## config.mk

```make
export PLATFORM = asap7
export DESIGN_NAME = dcache_assoc
export DESIGN_NICKNAME = d
export VERILOG_FILES = /design/src/rtl/dcache_assoc.sv
export SDC_FILE = /design/constraint.sdc
export NUM_CORES = 2
export LEC_CHECK = 0
export BUFFER_PORTS_ARGS = -buffer_cell BUFx3_ASAP7_75t_R
export CORE_MARGIN = 0.5
export CORE_UTILIZATION = 25
export CORNER = WC
export DETAILED_ROUTE_END_ITERATION = 12
export PLACE_DENSITY_LB_ADDON = 0.2
export SLEW_MARGIN = 20
export SYNTH_ARGS = -nofsm -noshare
export SYNTH_HDL_FRONTEND = slang
export SYNTH_SLANG_ARGS = --single-unit
```

## constraint.sdc

```tcl
# times in ps, capacitances in fF
create_clock -name clk -period 870 [get_ports clk]
set_input_delay 43.5 -clock clk [delete_from_list [all_inputs] [get_ports clk]]
set_output_delay 43.5 -clock clk [all_outputs]
set_load 1 [all_outputs]
```

## src/rtl/dcache_assoc.sv

```systemverilog
// dcache_assoc -- fully-associative, write-back, write-allocate data cache.
//
// A lookup runs combinationally in IDLE whenever MEM_ld or MEM_str is high.
// A hit completes in the same cycle. A miss stalls the pipeline, optionally
// writes back a dirty victim (WB), refills the line (FILL), and then replays
// the access in IDLE.
//
// Ports
//   clk, rst                  clock, synchronous active-high reset
//   MEM_ld / MEM_str          load / store request (both high = load+store)
//   MEM_byt                   byte access (low byte only)
//   MEM_alu_out               word address; MEM_b2 store data
//   MEM_data_mem              load data, or MEM_alu_out when no load hits
//   MEM_stall                 pipeline hold
//   Dc_mem_req/Dc_mem_addr    refill request and line address
//   MEM_data_line/MEM_mem_valid  refill data and its valid strobe
//   Dc_wb_we/Dc_wb_addr/Dc_wb_wline  victim write-back
//   Dc_wb_ready               write-back accepted
//
// Optional: define DCACHE_PERF_EN to add the saturating 32-bit
// Dc_hit_cnt / Dc_miss_cnt outputs.
module dcache_assoc #(
  parameter int XLEN  = 32,
  parameter int LINES = 4,
  parameter int WORDS = 4,
  parameter int LADDR = 10
) (
  input  logic                  clk,
  input  logic                  rst,
  input  logic                  MEM_ld,
  input  logic                  MEM_str,
  input  logic                  MEM_byt,
  input  logic [XLEN-1:0]       MEM_alu_out,
  input  logic [XLEN-1:0]       MEM_b2,
  output logic [XLEN-1:0]       MEM_data_mem,
  output logic                  MEM_stall,
  output logic                  Dc_mem_req,
  output logic [LADDR-1:0]      Dc_mem_addr,
  input  logic [WORDS*XLEN-1:0] MEM_data_line,
  input  logic                  MEM_mem_valid,
  output logic                  Dc_wb_we,
  output logic [LADDR-1:0]      Dc_wb_addr,
  output logic [WORDS*XLEN-1:0] Dc_wb_wline,
  input  logic                  Dc_wb_ready
`ifdef DCACHE_PERF_EN
  ,
  output logic [31:0]           Dc_hit_cnt,
  output logic [31:0]           Dc_miss_cnt
`endif
);

  localparam int OFFB = $clog2(WORDS);
  localparam int IDXB = $clog2(LINES);

  typedef enum logic [1:0] {IDLE, WB, FILL} state_t;
  state_t state, state_nx;

  logic [LINES-1:0]                       valid, dirty;
  logic [LINES-1:0][LADDR-1:0]            tag;
  logic [LINES-1:0][WORDS-1:0][XLEN-1:0]  data;

  logic [IDXB-1:0]  rr, victim, vsel, hit_idx, inv_idx;
  logic [LADDR-1:0] miss_line, line;
  logic [OFFB-1:0]  offset;
  logic [LINES-1:0] match;
  logic             access, hit, miss, any_inv;
  logic [XLEN-1:0]  cur_word;

  assign offset = MEM_alu_out[OFFB-1:0];
  assign line   = MEM_alu_out[OFFB+LADDR-1:OFFB];

  for (genvar i = 0; i < LINES; i++) begin : g_match
    assign match[i] = valid[i] && (tag[i] == line);
  end

  // Scan high-to-low so the lowest matching / invalid index wins.
  always_comb begin
    hit_idx = '0;
    inv_idx = '0;
    any_inv = 1'b0;
    for (int i = LINES-1; i >= 0; i--) begin
      if (match[i]) hit_idx = IDXB'(i);
      if (!valid[i]) begin
        inv_idx = IDXB'(i);
        any_inv = 1'b1;
      end
    end
  end

  assign access   = (state == IDLE) && (MEM_ld || MEM_str);
  assign hit      = access && (|match);
  assign miss     = access && !(|match);
  assign vsel     = any_inv ? inv_idx : rr;
  assign cur_word = data[hit_idx][offset];

  // The read is taken from current contents, so load+store returns pre-write data.
  assign MEM_data_mem = (hit && MEM_ld)
                        ? (MEM_byt ? {{(XLEN-8){1'b0}}, cur_word[7:0]} : cur_word)
                        : MEM_alu_out;

  assign Dc_mem_addr = miss_line;
  assign Dc_wb_addr  = (state == WB) ? tag[victim]  : '0;
  assign Dc_wb_wline = (state == WB) ? data[victim] : '0;

  always_comb begin
    state_nx   = state;
    MEM_stall  = 1'b0;
    Dc_mem_req = 1'b0;
    Dc_wb_we   = 1'b0;
    case (state)
      IDLE: begin
        if (miss) begin
          MEM_stall = 1'b1;
          state_nx  = (valid[vsel] && dirty[vsel]) ? WB : FILL;
        end
      end
      WB: begin
        MEM_stall = 1'b1;
        Dc_wb_we  = 1'b1;
        if (Dc_wb_ready) state_nx = FILL;
      end
      FILL: begin
        MEM_stall  = 1'b1;
        Dc_mem_req = 1'b1;
        if (MEM_mem_valid) state_nx = IDLE;
      end
      default: state_nx = IDLE;
    endcase
  end

  // Control state: valid/dirty, replacement pointer, miss latch.
  always_ff @(posedge clk) begin
    if (rst) begin
      state     <= IDLE;
      valid     <= '0;
      dirty     <= '0;
      rr        <= '0;
      miss_line <= '0;
      victim    <= '0;
    end else begin
      state <= state_nx;
      if (miss) begin
        miss_line <= line;
        victim    <= vsel;
      end
      if (hit && MEM_str) dirty[hit_idx] <= 1'b1;
      if (state == WB && Dc_wb_ready) dirty[victim] <= 1'b0;
      if (state == FILL && MEM_mem_valid) begin
        valid[victim] <= 1'b1;
        dirty[victim] <= 1'b0;
        // Pointer only advances when the fill lands on it, so invalid-slot
        // fills after reset do not disturb the round-robin order.
        if (victim == rr) rr <= rr + 1'b1;
      end
    end
  end

  // Payload arrays need no reset: valid gates every use.
  always_ff @(posedge clk) begin
    if (hit && MEM_str)
      data[hit_idx][offset] <= MEM_byt ? {cur_word[XLEN-1:8], MEM_b2[7:0]} : MEM_b2;
    if (state == FILL && MEM_mem_valid) begin
      data[victim] <= MEM_data_line;
      tag[victim]  <= miss_line;
    end
  end

`ifdef DCACHE_PERF_EN
  always_ff @(posedge clk) begin
    if (rst) begin
      Dc_hit_cnt  <= '0;
      Dc_miss_cnt <= '0;
    end else begin
      if (hit && Dc_hit_cnt != '1)   Dc_hit_cnt  <= Dc_hit_cnt + 1'b1;
      if (miss && Dc_miss_cnt != '1) Dc_miss_cnt <= Dc_miss_cnt + 1'b1;
    end
  end
`endif

endmodule

```

==> summary.txt <==
Synth
  • Post-Syn Area: 621 sq um
  • Syn nets: roughly 5500
  • Cells after synthesis: around 5300
  • Post-synth cell types: 40
  • Yosys warning count: 1
  • Post-synthesis sequential area ratio: 0.271
  • Synthesized area per cell: around 0.12 sq um
  • Number of register bits inferred by synthesis: ~580
  • Async S/R FF share, synth: 0
  • Primary FF master, synth: DFFHQNx1

Outcome
  • Failing checks: setup timing
  • Status: complete, but fails checks

Critical path
  • Arrival @ worst endpoint: roughly 840 ps
  • Reg2reg end: data[177]$_DFF_P_
  • Setup Crit Path Kind: reg -> out
  • Worst reg-to-reg path cell count: 12
  • CP Max Fanout: 35
  • WP data required: about 830 ps
  • Crit. End Element: output port
  • Worst r2r src: tag[36]$_DFFE_PP_
  • R2r setup slk: between 100 and 150 ps
  • CP Launch Type: flop

GRT
  • Largest net degree at the start of global routing: 80
  • All-Layer GR Usage: 0.123
  • Grt ovf: 0
  • First-pass GRT wire length: ~37000 um
  • Vias in the first global route: roughly 46000

Floorplan
  • Starting Density: 0.251
  • Ports: ~380
  • Core Region: ~0.0025 sq mm
  • Die Height: 50.8 um
  • Row cnt: between 150 and 200
  • Die ar.: 0.00258 sq mm
  • Die Width: 50.8 um

Drt
  • Initial DRT Pass Iterations: 5
  • WL/cell: 4.79 um
  • Vias/cell: around 9.7
  • Wire length on M3: about 13000 um
  • ANT nets after route: 0
  • DR iter-0 viols: 1452
  • M4 wire len: around 3200 um
  • Drt drc: 0
  • Vias: between 50000 and 60000
  • Routed WL: around 28000 um
  • M2 wire length: 11000 um

Pwr
  • Cell area power density: about 4300 mW/mm^2
  • Pwr Total: 2.89 mW
  • Max VDD drop: about 0.0016 V
  • Static leakage: just under 9000 nW

CTS
  • CTS clock-pin slew for the worst setup and hold paths: ~22 ps
  • Clock Sinks: 576
  • Clock Latency Late Sink: 123 ps
  • CTS Root Cell: BUFx16f
  • CTS tree: done
  • CTS HTree Levels: 2
  • Max Buffers Root-to-Sink: 3
  • TritonCTS buffer count: 39

Min path
  • Hold endpoint: data[426]$_DFF_P_
  • Hold wc startpoint: MEM_data_line[42]
  • Hold Path Stages: 4
  • Worst min path class: in -> reg

STA
  • Worst-margin pin slew: roughly 250 ps
  • Setup ws final: -8.70 ps
  • Final setup viols: 11
  • RSZ-0062 raised after global routing: yes
  • Final hold viol count: 0
  • Max Slew Vio Count: 0
  • Period utilization: 1.01
  • Clock skew: between 10 and 15 ps
  • Fmax: 1140 MHz
  • Worst rel slew slack: 0.210
  • Setup_tns: -27.0 ps
  • Final min period: between 800 and 900 ps

Placement
  • Port Buffer Count: roughly 380
  • GPL Wtd Cong: 0.582
  • Area post-placement: 621 sq um
  • Post-detail-place hpwl: about 18000 um

Cells and area
  • Most common cell after layout, fill and taps aside: OA211x2
  • Diodes inserted: 0
  • Nets: 5524
  • Commonest cells after routing, fill and taps aside: 632 x OA211x2, 574 x DFFHQNx1, 536 x NAND2x1
  • Fraction of layout cells with a size suffix above 1: 0.475
  • Area Overhead vs Synth: 7.12%
  • Post-layout util: 0.269
  • Post-route cell area: 665 sq um

Run
  • MaxCap Viol Count: 0
[stage by stage]
step / instances / hold slack [ps] / setup slack (ps)
after floorplan: 5286 / 72.8 / 214
after global placement: 5502 / 78.4 / 67.2
after detailed placement: 5504 / 78.5 / 59.6
after CTS: 5797 / 0.515 / -17.3
after global routing: 5815 / 4.05 / -30.8
final: 5815 / 15.2 / -8.70
[worst max-delay path by stage]
stage,startpoint,to,slack (ps),cells past startpoint
2_1_floorplan,tag[34]$_DFFE_PP_,MEM_data_mem[29],214,10
3_3_place_gp,tag[34]$_DFFE_PP_,MEM_data_mem[1],67,11
3_5_place_dp,tag[34]$_DFFE_PP_,MEM_data_mem[1],60,11
4_1_cts,tag[3]$_DFFE_PP_,MEM_data_mem[26],-17,11
5_1_grt,tag[35]$_DFFE_PP_,MEM_data_mem[20],-31,11
6_report,tag[36]$_DFFE_PP_,MEM_data_mem[20],-9,11
[layout make-up]
class	instances	area [sq um]
Clock buffer	67	21.5
Clock inverter	3	0.219
Fill cell	11300	1810
Inverter	476	20.9
Multi-Input combinational cell	3413	367
Sequential cell	576	168
Tap cell	461	13.4
Timing Repair Buffer	819	74.0
[what timing repair did]
item                                    CTS  global route
setup buffers                            18            12
hold buffers                            200             0
endpoints found under the setup margin   32            32
endpoints found under the hold margin   485             0
cloned                                    5             1
resized for setup                        78            12
pin swaps                                12             6
[synth_stat cells (all sizes together) (43+ instances only)]
master,count,share of area
OA21,449,0.074
BUF,821,0.11
AOI21,157,0.030
AO32,104,0.020
AND2,188,0.027
AO22,118,0.025
AO221,90,0.021
AO21,362,0.052
NAND2,537,0.076
NOR2,43,0.0061
OR3,250,0.035
OA22,266,0.062
INV,476,0.034
OA211,632,0.12
DFFHQN,576,0.27
[critical path: stages (launching register included)]
cell	delay [ps]
DFFHQNx1	104
AND2x2	46
OR4x1	58
OR4x2	94
AO211x2	66
BUFx6f	56
AO21x1	46
OA211x2	61
AOI211x1	40
AO21x1	50
AO21x2	38
BUFx3	26
[logic make-up (layout without fill, tap and decap cells)]
family / Yosys count / count (layout) / share of synthesized area
AO/OA/AOI/OAI: 2247 / 2247 / 0.420
buffers and inverters: 1297 / 1365 / 0.139
AND/OR/NAND/NOR: 1132 / 1132 / 0.162
flip-flops: 576 / 576 / 0.271
XOR/XNOR: 34 / 34 / 0.00883
[state kept, by name, indices dropped and copies added, names as in the netlist]
signal and flops:
rr 2, victim 2, tag 40, Dc_mem_addr 10, valid 4, state 2
data 512, dirty 4
[routing by layer]
| layer | track usage | part of all wire |
|---|---|---|
| M2 | 0.289 | 0.39 |
| M3 | 0.240 | 0.46 |
| M4 | 0.0454 | 0.12 |
| M5 | 0.0221 | 0.027 |
| M6 | 0 | 0 |
| M7 | 0.00168 | 0.0017 |
[where the power goes]
group	internal, mW	switching [mW]
Clock	0.428	0.255
Combinational	0.602	0.416
Sequential	0.993	0.188
(Power assumes the default switching activity.)
